File: config.mk
export PLATFORM = ihp-sg13g2
export DESIGN_NAME = hex_display_ctrl
export DESIGN_NICKNAME = d
export VERILOG_FILES = /design/src/rtl/hex_display_ctrl.sv
export SDC_FILE = /design/constraint.sdc
export NUM_CORES = 1
export LEC_CHECK = 0
export BUFFER_PORTS_ARGS = -buffer_cell sg13g2_buf_2
export CELL_PAD_IN_SITES_DETAIL_PLACEMENT = 1
export CELL_PAD_IN_SITES_GLOBAL_PLACEMENT = 1
export CORE_UTILIZATION = 25
export CTS_CLUSTER_SIZE = 6
export DETAILED_ROUTE_END_ITERATION = 8
export GPL_TIMING_DRIVEN = 0
export PLACE_DENSITY_LB_ADDON = 0.1
export SYNTH_ARGS = -nofsm -noshare
export SYNTH_HDL_FRONTEND = slang
export SYNTH_SLANG_ARGS = --single-unit
File: constraint.sdc
create_clock -name clk -period 2.6 [get_ports clk]
set_input_delay 0.52 -clock clk [delete_from_list [all_inputs] [get_ports clk]]
set_output_delay 0.52 -clock clk [all_outputs]
set_load 0.01 [all_outputs]
File: src/rtl/hex_display_ctrl.sv
// Register-mapped seven-segment controller: hex decode, per-digit blank/blink,
// leading-zero suppression and global enable, with a registered read port.
module hex_display_ctrl #(
   parameter int N_DIGITS   = 8,
   parameter int BLINK_HALF = 12_500_000,
   parameter bit ACTIVE_LOW = 1'b1
) (
   input  logic                  clk,
   input  logic                  reset_n,
   input  logic                  wr_en,
   input  logic [2:0]            wr_addr,
   input  logic [31:0]           wr_data,
   input  logic                  rd_en,
   input  logic [2:0]            rd_addr,
   output logic [31:0]           rd_data,
   output logic                  rd_valid,
   output logic [7*N_DIGITS-1:0] seg_o
);

   localparam int               CNT_W    = (BLINK_HALF > 2) ? $clog2(BLINK_HALF) : 1;
   localparam logic [CNT_W-1:0] CNT_MAX  = CNT_W'(BLINK_HALF - 1);
   localparam logic [63:0]      NIB_MASK = (N_DIGITS >= 16) ? {64{1'b1}}
                                           : ((64'd1 << (4 * N_DIGITS)) - 64'd1);
   localparam logic [6:0]       SEG_OFF  = ACTIVE_LOW ? 7'h7F : 7'h00;

   logic [31:0]          data0_q;
   logic [31:0]          data1_q;
   logic [N_DIGITS-1:0]  blank_q;
   logic [N_DIGITS-1:0]  blink_q;
   logic                 en_q;
   logic                 lzb_q;
   logic [CNT_W-1:0]     cnt_q;
   logic                 phase_q;
   logic [31:0]          rd_mux;
   logic [63:0]          nib_vec;
   logic [N_DIGITS-1:0]  lzsup;
   logic [7*N_DIGITS-1:0] seg_nxt;
   logic                 sync_wr;

   function automatic logic [6:0] hex_decode(input logic [3:0] nib);
      case (nib)
         4'h0: hex_decode = 7'h3F;
         4'h1: hex_decode = 7'h06;
         4'h2: hex_decode = 7'h5B;
         4'h3: hex_decode = 7'h4F;
         4'h4: hex_decode = 7'h66;
         4'h5: hex_decode = 7'h6D;
         4'h6: hex_decode = 7'h7D;
         4'h7: hex_decode = 7'h07;
         4'h8: hex_decode = 7'h7F;
         4'h9: hex_decode = 7'h6F;
         4'hA: hex_decode = 7'h77;
         4'hB: hex_decode = 7'h7C;
         4'hC: hex_decode = 7'h39;
         4'hD: hex_decode = 7'h5E;
         4'hE: hex_decode = 7'h79;
         default: hex_decode = 7'h71;
      endcase
   endfunction

   assign sync_wr = wr_en && (wr_addr == 3'd4) && wr_data[7];
   assign nib_vec = {data1_q, data0_q};

   always_comb begin
      rd_mux = '0;
      case (rd_addr)
         3'd0: rd_mux = data0_q;
         3'd1: rd_mux = data1_q;
         3'd2: rd_mux[N_DIGITS-1:0] = blank_q;
         3'd3: rd_mux[N_DIGITS-1:0] = blink_q;
         3'd4: rd_mux[1:0] = {lzb_q, en_q};
         default: rd_mux = '0;
      endcase
   end

   // Suppression runs from the top digit down and stops at the first nonzero nibble.
   always_comb begin
      logic run;
      run   = 1'b1;
      lzsup = '0;
      for (int i = N_DIGITS - 1; i >= 1; i--) begin
         if (nib_vec[4*i +: 4] != 4'h0)
            run = 1'b0;
         lzsup[i] = run & lzb_q;
      end
   end

   always_comb begin
      logic lit;
      seg_nxt = '0;
      for (int i = 0; i < N_DIGITS; i++) begin
         lit = en_q & ~blank_q[i] & ~(blink_q[i] & phase_q) & ~lzsup[i];
         seg_nxt[7*i +: 7] = lit ? (hex_decode(nib_vec[4*i +: 4]) ^ SEG_OFF) : SEG_OFF;
      end
   end

   always_ff @(posedge clk) begin
      if (!reset_n) begin
         data0_q  <= '0;
         data1_q  <= '0;
         blank_q  <= '0;
         blink_q  <= '0;
         en_q     <= 1'b0;
         lzb_q    <= 1'b0;
         cnt_q    <= '0;
         phase_q  <= 1'b0;
         rd_valid <= 1'b0;
         rd_data  <= '0;
         seg_o    <= {N_DIGITS{SEG_OFF}};
      end else begin
         if (wr_en) begin
            case (wr_addr)
               3'd0: data0_q <= wr_data & NIB_MASK[31:0];
               3'd1: data1_q <= wr_data & NIB_MASK[63:32];
               3'd2: blank_q <= wr_data[N_DIGITS-1:0];
               3'd3: blink_q <= wr_data[N_DIGITS-1:0];
               3'd4: begin
                  en_q  <= wr_data[0];
                  lzb_q <= wr_data[1];
               end
               default: ;
            endcase
         end
         if (sync_wr) begin
            cnt_q   <= '0;
            phase_q <= 1'b0;
         end else if (cnt_q == CNT_MAX) begin
            cnt_q   <= '0;
            phase_q <= ~phase_q;
         end else begin
            cnt_q   <= cnt_q + 1'b1;
         end
         rd_valid <= rd_en;
         if (rd_en)
            rd_data <= rd_mux;
         seg_o <= seg_nxt;
      end
   end

endmodule

### Word level (Yosys, flattened, before mapping)

Memory sizes are Yosys's and may differ from the RTL's. A register that Yosys moved wholly into a read port is not among the register bits.
Cells that the tools add are included.

* bits in read-only memories: 896
* memories kept: 8
* register bits: 164
* input port bits: 42
* word-level logic and storage cells: 155

* mux-type cells: 26
* add/sub/neg operators: 1
* equality and inequality tests: 7
* bitwise operators: 71
* reductions and logical operators: 25

Memories
* (name not given): depth 16, width 7, read ports 1, clocked after memory_dff 1, write ports 0, RTL line 41 `case (nib)`
* (name not given): depth 16, width 7, read ports 1, clocked after memory_dff 1, write ports 0, RTL line 41
* (name not given): depth 16, width 7, read ports 1, clocked after memory_dff 1, write ports 0, RTL line 41
* (name not given): depth 16, width 7, read ports 1, clocked after memory_dff 1, write ports 0, RTL line 41
* (name not given): depth 16, width 7, read ports 1, clocked after memory_dff 1, write ports 0, RTL line 41
* (name not given): depth 16, width 7, read ports 1, clocked after memory_dff 1, write ports 0, RTL line 41
* 2 more memories

Operators by type and width (count)
* 4-bit 2-to-1 mux: 16
* 7-bit NOT: 8
* 1-bit AND: 38
* 4-bit nonzero test: 7
* 1-bit NOT: 25
* 24-bit by 1-bit adder with 24-bit output (second input constant): 1
* 24-bit == test (second input constant): 1
* 24-bit 2-to-1 mux: 1
* 2-bit AND reduction: 12
* 6-bit case mux with 3 select lines: 1
* 3-bit by 2-bit == test with 1-bit output (second input constant): 4
* 2-bit case mux with 4 select lines: 1
* 1-bit 2-to-1 mux: 7
* 3-bit == test (second input constant): 2
* 3-bit logical NOT: 2
* 3-bit OR reduction: 1
* 1-bit logical AND: 2
* 2-bit OR reduction: 1

### Depth between registers and ports, before layout

Gate-level depths: netlist of run 1.

* depth in word-level cells: 12
* depth in mapped cells: 9

### Least setup slack after synthesis of run 1

No wires, ideal clock.

* path kind: input to register
* start point: input wr_addr[0]
* end point: register (tool-made name)
* slack: 1.164 ns
* cell stages on the path: 8
* buffers on the path: 4
* setup time: 0.127 ns
* data arrival time: 1.309 ns
* cells stage by stage: or2_1 > buf_4 > nor2_1 > buf_4 > buf_8 > buf_4 > mux2_1 > a22oi_1

RTL lines
* start: declaration: RTL line 11 `input logic [2:0] wr_addr,`

==> impl_metrics.yaml, run 1 <==
global_route:
  grt_max_degree: 9
  grt_util_all_layers: 0.08558
  overflow: 0
  grt_first_pass_wirelength_um: 100100
  antenna_violations_before_repair: 0
  grt_pass1_vias: 11569
sta:
  timing.max_slew.rel_slack: 0.7726
  max_freq_mhz: 405.5
  setup_repair_after_global_routing_missed_its_margin: "false"
  finalWorstSetupSlack_ns: 0.1340
  finalHoldViolCount: 0
  drv_slew: 0
  post-route-min-period_ns: 2.466
  worstMarginPinSlew_ns: 0.5702
  report.final.setup_viol: 0
  fin_crit_share: 0.9485
  skew_ns: 0.01410
  fanout_violations: 0
clock_network:
  tritoncts: "built"
  tritoncts.num_buffers: 46
  worst_skew_pair.late_latency_ns: 0.28
  cts_htree_levels: 3
  clk_pin_slew_ns: 0.02
  post_cts_setup_buffers: 0
  tritoncts_sinks: 220
  max-clock-path-buffers: 3
  clock_tree_root_buffer_cell: "buf_16"
cells_and_area:
  flow.area_growth_from_synthesis_pct: 25.53
  num-nets-final: 1871
  drive_gt1_frac: 0.1327
  nFillCells: 6190
  final_cell_count_no_fill: 1831
  diodes: 0
floorplan:
  die-area_um2: 109200
  initial_core_util: 0.2543
  core-area_um2: 85780
  floorplan.io_pins: 131
  die-height_um: 330.4
  floorplan.die.width_um: 330.4
  fp-row-count: 77
  tap_cells: 0
critical_path:
  dominant_delay_contributor_by_cell_family_on_the_critical_path: "buffers and inverters"
  crit_path_frequent_cell: "buf_2"
  timing.critical_path.slowest_cell_delay_ns: 0.27
  worstSetupEndpointType: "register"
  path_buf_inv: 9
  crit_path_start_kind: "input pin"
  data_arrival_at_the_endpoint_of_the_critical_path_ns: 2.54
  required_ns: 2.68
  cell_chain_critical_path: "buf_2 > or2_1 > buf_4 > buf_1 > nor2_1 > buf_4 > buf_2 > buf_8 > buf_2 > buf_2 > buf_1 > a21oi_1 > a221oi_1"
  timing.critical_path.slowest_stage_cell: "buf_1"
  crit_type: "input pin to register"
  crit_fanout: 8
place:
  buffer_ports.inserted: 107
  dpl_worst_slack_ns: -0.5511
  placedCellCount: 1781
  dp_hpwl_um: 56090
  gp_congestion: 0.4868
logic_synthesis:
  summed_instance_area_of_the_synthesized_netlist_um2: 21810
  synth.most_common_cell: "dfrbpq_1"
  synth_top_cells_by_area: "dfrbpq_1 (49%), nand2_1 (4.9%), mux2_1 (4.7%), o21ai_1 (4.4%), a21oi_1 (4.3%)"
  synth.ff_latch_count: 220
  post_synthesis_average_cell_area_um2: 16.17
  post_synth_most_frequent_cells: "dfrbpq_1 (220), nand2_1 (148), o21ai_1 (106), a21oi_1 (103), nor2_1 (92)"
  yosysSeqAreaShare: 0.4941
  synth_largest_area_cell: "dfrbpq_1"
  postSynthCellCount: 1349
  post_synth_num_cell_types: 35
  ys.warnings.count: 1
  synth_top_area_share: 0.4941
  dominant_synthesized_flop_cell: "dfrbpq_1"
run:
  drv.max_cap_violation_count: 0
pwr:
  ir_worst_vdd_uv: 8295
  power.density_nw_per_um2: 327.1
  power.leakage_uw: 3.638
routing:
  detail_route.vias_per_cell: 6.020
  totalWireLength_um: 71750
  wl_per_cell_um: 39.18
  ant_nets: 0
  dr.first_iter.drc_count: 615
  drc: 0
  drt-pass1-iter-count: 4
  num_vias: 11022
worst_hold_path:
  holdCritPathClass: "register to register"
run_status:
  run_status: "completed"
[metal layers]
metal / share of wire / routed length [um] / GRT usage
Metal2: 0.51 / 36490 / 0.1989
Metal3: 0.46 / 32870 / 0.1428
Metal4: 0.033 / 2384 / 0.005855
Metal5: 0 / 0 / 0
[per-stage QoR]
| step | util | cell area, um^2 | hold WS [ns] | setup TNS, ns | total power (uW) |
|---|---|---|---|---|---|
| final | 0.3192 | 27380 | 0.2335 | 0 | 8957 |
| after global routing | 0.3192 | 27380 | 0.2448 | 0 | 9229 |
| after CTS | 0.3192 | 27380 | 0.2382 | 0 | 9017 |
| after detailed placement | 0.2931 | 25140 | 0.2318 | -8.207 | 5005 |
| after global placement | 0.2841 | 24370 | 0.2325 | 0 | 4966 |
| after floorplan | - | 23400 | 0.2260 | 0 | 4783 |
[area by class of cell]
type	instances	area, um^2	area share
plain buffers	142	1350	0.04929
multi-input cells	945	9457	0.3453
clock inverters	1	7.258	0.0002650
repair buffers	213	1751	0.06394
flip-flops and latches	220	10780	0.3936
tie cells	220	1597	0.05831
clock buffers	49	2223	0.08116
inverters	41	223.2	0.008149
[cell usage in the layout, fill, tap and decap left out, types with 54 or more instances in the layout]
cell type	n
dfrbpq_1	220
tiehi	220
buf_1	179
buf_2	155
nand2_1	148
o21ai_1	106
a21oi_1	103
nor2_1	92
nand3_1	61
mux2_1	57
nand2b_1	54
[report_power, final]
part	total, uW	internal, uW	switching (uW)
registers	4460	4440	14.5
clock network	3980	2740	1240
logic	525	164	361
total	8960	7340	1610
[final timing paths]
path,from,slack (ns),cells past startpoint,to
max,wr_addr[0],0.13,13,register
min,register,0.23,1,seg_o[21]$_SDFF_PN1_
max reg2reg,data0_q[8]$_SDFFE_PN0P_,0.98,7,seg_o[15]$_SDFF_PN1_
min reg2reg,register,0.23,1,seg_o[21]$_SDFF_PN1_
[cell families after synthesis]
logic type,synth area share
mux,0.04916
buf+inv,0.07212
simple gates,0.2287
compound gates,0.1356
xor+xnor,0.01996
flops,0.4941
other cells,0.0003327
[repair_timing]
item / in CTS / in global routing
setup endpoints to repair: 16 / 1
gates resized for setup: 4 / 2
pin swaps: 0 / 0
hold buffers: 0 / 0
(Power assumes the default switching activity.)
==> run 2, diff against run 1 <==
--- a/config.mk
+++ b/config.mk
@@ -12,6 +12,7 @@
 export CTS_CLUSTER_SIZE = 6
 export DETAILED_ROUTE_END_ITERATION = 8
 export GPL_TIMING_DRIVEN = 0
+export MAX_ROUTING_LAYER = Metal4
 export PLACE_DENSITY_LB_ADDON = 0.1
 export SYNTH_ARGS = -nofsm -noshare
 export SYNTH_HDL_FRONTEND = slang
==> run 2 against run 1 <==
Via count grew 0.75%. Clock skew is essentially flat. Worst hold slack lost 0.0019 ns. Setup slack lost 0.020 ns. Register-to-register slack is essentially flat. Count of clock-buffer cells in the layout is the same. Total power is essentially flat. Clock power is essentially flat. Flip-flop and latch count is the same. Sequential share of layout area is the same. Critical path type unchanged. Largest cell class unchanged. Largest power group unchanged. Highest routed layer unchanged.
==> impl_metrics.yaml, run 2 (same netlist as run 1, synthesis figures left out) <==
run_status:
  run_status: "completed"
critical_path:
  required_ns: 2.68
  crit_fanout: 8
  worstSetupEndpointType: "register"
  worst_r2r_startpoint: "data0_q[8]$_SDFFE_PN0P_"
  crit_type: "input pin to register"
  reg2regPathDepth: 7
  crit_path_start_kind: "input pin"
  data_arrival_at_the_endpoint_of_the_critical_path_ns: 2.57
  critPathLaunch: "wr_addr[0]"
  worst_r2r_endpoint: "seg_o[15]$_SDFF_PN1_"
  reg2reg_setup_slack_ns: 0.99
worst_hold_path:
  holdCritPathClass: "register to register"
  hold_depth: 1
  endpoint_of_the_worst_hold_path: "seg_o[21]$_SDFF_PN1_"
sta:
  setup_repair_after_global_routing_missed_its_margin: "false"
  skew_ns: 0.01440
  report.final.setup_viol: 0
  finalWorstSetupSlack_ns: 0.1143
  worstMarginPinSlew_ns: 0.5546
  finalHoldViolCount: 0
  fanout_violations: 0
  post-route-min-period_ns: 2.486
  timing.max_slew.rel_slack: 0.7788
  max_freq_mhz: 402.3
  fin_crit_share: 0.9560
  drv_slew: 0
pwr:
  sequential_power_share: 0.497
  post-layout-total-power_uw: 8964
  ir_worst_vdd_uv: 8358
  p_int_uw: 7342
  clock_power_share: 0.444
  switching_share: 0.1805
  comb_power_share: 0.059
  power.density_nw_per_um2: 327.3
  power.leakage_uw: 3.638
  p_sw_uw: 1618
global_route:
  grt_pass1_vias: 11670
  overflow: 0
  antenna_violations_before_repair: 0
  grt_max_degree: 9
  grt_util_all_layers: 0.1178
  grt_first_pass_wirelength_um: 100200
clock_network:
  max-clock-path-buffers: 3
  tritoncts: "built"
  tritoncts.num_buffers: 46
  clk_pin_slew_ns: 0.02
  cts_hold_buffers: 0
  cts_htree_levels: 3
  clock_tree_root_buffer_cell: "buf_16"
  tritoncts_sinks: 220
  worst_skew_pair.late_latency_ns: 0.28
cells_and_area:
  flow.area_growth_from_synthesis_pct: 25.53
  final_cell_count_no_fill: 1831
  layout.cell_area.non_filler_um2: 27380
  drive_gt1_frac: 0.1327
  num-nets-final: 1871
  final_cell_mix: "dfrbpq_1 (220), tiehi (220), buf_1 (179)"
  diodes: 0
floorplan:
  fp-row-count: 77
  floorplan.die.width_um: 330.4
  die-height_um: 330.4
  tap_cells: 0
  die-area_um2: 109200
  floorplan.io_pins: 131
  core-area_um2: 85780
  initial_core_util: 0.2543
routing:
  drc: 0
  wl_per_cell_um: 39.13
  num_vias: 11105
  detail_route.vias_per_cell: 6.065
  totalWireLength_um: 71640
  drt-pass1-iter-count: 5
  ant_nets: 0
  dr.first_iter.drc_count: 646
place:
  placed_area_um2: 25140
  placedCellCount: 1781
  dpl_worst_slack_ns: -0.5511
  gp_congestion: 0.6039
  dp_hpwl_um: 56090
  buffer_ports.inserted: 107
run:
  drv.max_cap_violation_count: 0
run 2: cell counts in the layout (fill, tap and decap cells not counted):
No cell type changed its count.
run 2: critical path: stages:
cell and delay [ns]:
buf_2 0.08, or2_1 0.11, buf_4 0.08, buf_1 0.21
nor2_1 0.12, buf_4 0.13, buf_2 0.18, buf_8 0.12
buf_2 0.18, buf_2 0.16, buf_1 0.27, a21oi_1 0.13
a221oi_1 0.26
run 2: timing repair:
item,in CTS,in global routing
setup buffers,0,0
endpoints found under the hold margin,0,0
gates resized for setup,4,2
endpoints found under the setup margin,16,1
run 2: worst max path at each step:
stage | end | slack [ns]
after floorplan | register | 1.16
after global placement | register | 0.43
after detailed placement | register | -0.55
after CTS | register | 0.08
after global routing | register | 0.09
final | register | 0.11
run 2: area by class of cell:
class                   instances  area (um^2)
tie cells                     220         1597
flip-flops and latches        220        10780
clock buffers                  49         2223
clock inverters                 1        7.258
fillers                      6190        58400
multi-input cells             945         9457
inverters                      41        223.2
repair buffers                213         1751
plain buffers                 142         1350
run 2: power by group through the flow:
stage	Sequential [uW]	Clock [uW]	Combinational [uW]
after floorplan	4490	0	298
after global placement	4490	0	480
after detailed placement	4490	0	518
after CTS	4460	4040	521
after global routing	4460	4190	579
final	4460	3980	526
run 2: metrics by stage:
stage / util / hold slack [ns] / setup TNS, ns
2_1_floorplan: - / 0.2260 / 0
6_report: 0.3192 / 0.2316 / 0
3_5_place_dp: 0.2931 / 0.2318 / -8.207
5_1_grt: 0.3192 / 0.2448 / 0
3_3_place_gp: 0.2841 / 0.2325 / 0
4_1_cts: 0.3192 / 0.2382 / 0
run 2: routing by layer:
layer	up-vias	wire, um	track usage
Metal5	-	0	-
Metal4	0	2909	0.006747
Metal3	297	32950	0.1429
Metal2	5211	35790	0.1976
Metal1	5597	-	-
==> run 3, diff against run 2 <==
--- a/config.mk
+++ b/config.mk
@@ -9,11 +9,11 @@
 export CELL_PAD_IN_SITES_DETAIL_PLACEMENT = 1
 export CELL_PAD_IN_SITES_GLOBAL_PLACEMENT = 1
 export CORE_UTILIZATION = 25
-export CTS_CLUSTER_SIZE = 6
 export DETAILED_ROUTE_END_ITERATION = 8
 export GPL_TIMING_DRIVEN = 0
 export MAX_ROUTING_LAYER = Metal4
 export PLACE_DENSITY_LB_ADDON = 0.1
+export RECOVER_POWER = 100
 export SYNTH_ARGS = -nofsm -noshare
 export SYNTH_HDL_FRONTEND = slang
 export SYNTH_SLANG_ARGS = --single-unit
==> constraint.sdc (replaced) <==
create_clock -name clk -period 2.9 [get_ports clk]
set_input_delay 0.58 -clock clk [delete_from_list [all_inputs] [get_ports clk]]
set_output_delay 0.58 -clock clk [all_outputs]
set_load 0.01 [all_outputs]
==> run 3 against run 2 <==
Via count is 0.63% lower. Final area is 4.1% lower. Worst hold slack better by 0.0046 ns. Sequential power is 11% lower. Register-to-register slack hardly changed.
==> impl_metrics.yaml, run 3 (same netlist as run 1, synthesis figures left out) <==
run_status:
  run_status: "completed"
floorplan:
  fp-row-count: 77
  floorplan.die.width_um: 330.4
  floorplan.io_pins: 131
  die-area_um2: 109200
  initial_core_util: 0.2543
  core-area_um2: 85780
  die-height_um: 330.4
  tap_cells: 0
place:
  gp_congestion: 0.6039
  dpl_worst_slack_ns: -0.3111
  dp_hpwl_um: 56090
  buffer_ports.inserted: 107
  placed_area_um2: 25140
cells_and_area:
  most_frequent_standard_cell_in_the_layout_excluding_fill_and_tap_cells: "buf_1"
  flow.area_growth_from_synthesis_pct: 20.41
  layout.cell_area.non_filler_um2: 26270
  diodes: 0
  nFillCells: 6271
  final_cell_mix: "buf_1 (296), dfrbpq_1 (220), tiehi (220)"
  sequential_cell_area_um2: 10780
  drive_gt1_frac: 0.05344
  area_of_the_multi_input_gates_um2: 9364
  num-nets-final: 1858
critical_path:
  worst_r2r_endpoint: "seg_o[25]$_SDFF_PN1_"
  path_buf_inv: 9
  timing.critical_path.slowest_stage_cell: "buf_1"
  cell_chain_critical_path: "buf_1 > or2_1 > buf_4 > buf_1 > nor2_1 > buf_4 > buf_1 > buf_8 > buf_1 > buf_2 > buf_1 > a21oi_1 > a221oi_1"
  reg2regPathDepth: 7
  crit_path_start_kind: "input pin"
  reg2reg_setup_slack_ns: 0.98
  crit_fanout: 8
  required_ns: 2.97
  worstSetupEndpointType: "register"
  dominant_delay_contributor_by_cell_family_on_the_critical_path: "buffers and inverters"
  worst_r2r_startpoint: "data0_q[12]$_SDFFE_PN0P_"
  crit_path_frequent_cell: "buf_1"
  crit_type: "input pin to register"
  timing.critical_path.slowest_cell_delay_ns: 0.28
  data_arrival_at_the_endpoint_of_the_critical_path_ns: 2.89
pwr:
  comb_power_share: 0.065
  switching_share: 0.1788
  p_int_uw: 5774
  power.density_nw_per_um2: 267.9
  sequential_power_share: 0.567
  p_sw_uw: 1258
  ir_worst_vdd_uv: 4759
  power.leakage_uw: 3.676
  clock_power_share: 0.368
routing:
  drt-pass1-iter-count: 5
  totalWireLength_um: 70930
  dr.first_iter.drc_count: 628
  ant_nets: 0
  num_vias: 11035
  drc: 0
  wl_per_cell_um: 39.08
  detail_route.vias_per_cell: 6.080
clock_network:
  max-clock-path-buffers: 3
  clk_pin_slew_ns: 0.02
  tritoncts.num_buffers: 33
  worst_skew_pair.late_latency_ns: 0.27
  cts_htree_levels: 2
  clock_tree_root_buffer_cell: "buf_16"
  tritoncts: "built"
  tritoncts_sinks: 220
sta:
  worstMarginPinSlew_ns: 0.9589
  fin_crit_share: 0.9701
  max_freq_mhz: 355.5
  setup_repair_after_global_routing_missed_its_margin: "false"
  post-route-min-period_ns: 2.813
  drv_slew: 0
  timing.max_slew.rel_slack: 0.6176
  fanout_violations: 0
  finalWorstSetupSlack_ns: 0.08682
  skew_ns: 0.01025
  report.final.setup_viol: 0
  finalHoldViolCount: 0
  holdWs_ns: 0.2361
run:
  drv.max_cap_violation_count: 0
global_route:
  overflow: 0
  grt_first_pass_wirelength_um: 99400
  grt_max_degree: 9
  antenna_violations_before_repair: 0
  grt_util_all_layers: 0.1164
  grt_pass1_vias: 11571
worst_hold_path:
  hold_depth: 1
  holdCritPathClass: "register to register"
  endpoint_of_the_worst_hold_path: "seg_o[37]$_SDFF_PN1_"
-- run 3: cell count changes in the layout (fill, tap and decap cells not counted), moves of 4 or more --
cell,previous run,this run
buf_16,49,33
nor4_2,6,2
buf_2,155,48
buf_1,179,296
nor4_1,16,20
buf_4,11,5
a21oi_2,7,0
buf_8,10,6
a21oi_1,103,110
-- run 3: cell type report --
type | instances | share of cell area
tie cells | 220 | 0.06079
clock buffers | 33 | 0.05699
flip-flops and latches | 220 | 0.4103
multi-input cells | 945 | 0.3565
plain buffers | 142 | 0.04649
inverters | 41 | 0.008496
clock inverters | 1 | 0.0004145
repair buffers | 213 | 0.06003
-- run 3: worst max-delay path by stage --
stage	startpoint	endpoint	slack, ns	cells after the start
floorplan	wr_addr[0]	register	1.40	8
global placement	reset_n	register	0.67	6
detailed placement	wr_addr[0]	register	-0.31	13
CTS	wr_addr[0]	register	0.08	13
global route	wr_addr[1]	register	0.02	13
finish	wr_addr[1]	register	0.09	13
-- run 3: routing by layer --
layer / wire, um / track usage
Metal4: 2832 / 0.005932
Metal3: 32490 / 0.1396
Metal5: 0 / -
Metal2: 35600 / 0.1979
-- run 3: what timing repair did --
action	in CTS	in global routing
hold buffers	0	0
gates resized for setup	1	1
setup endpoints to repair	1	8
setup buffers	0	0
-- run 3: power by group through the flow --
stage | clock, uW | combinational, uW | sequential [uW]
after floorplan | 0 | 267 | 4020
after global placement | 0 | 430 | 4020
after detailed placement | 0 | 465 | 4020
after CTS | 2660 | 467 | 3990
after global routing | 2780 | 506 | 3990
final | 2590 | 459 | 3990
-- run 3: stage by stage --
stage | std cells | setup TNS [ns] | util | power (uW)
2_1_floorplan | 1568 | 0 | - | 4288
3_3_place_gp | 1675 | 0 | 0.2841 | 4452
3_5_place_dp | 1781 | -2.938 | 0.2931 | 4487
4_1_cts | 1815 | 0 | 0.3107 | 7117
5_1_grt | 1815 | 0 | 0.3062 | 7274
6_report | 1815 | 0 | 0.3062 | 7036
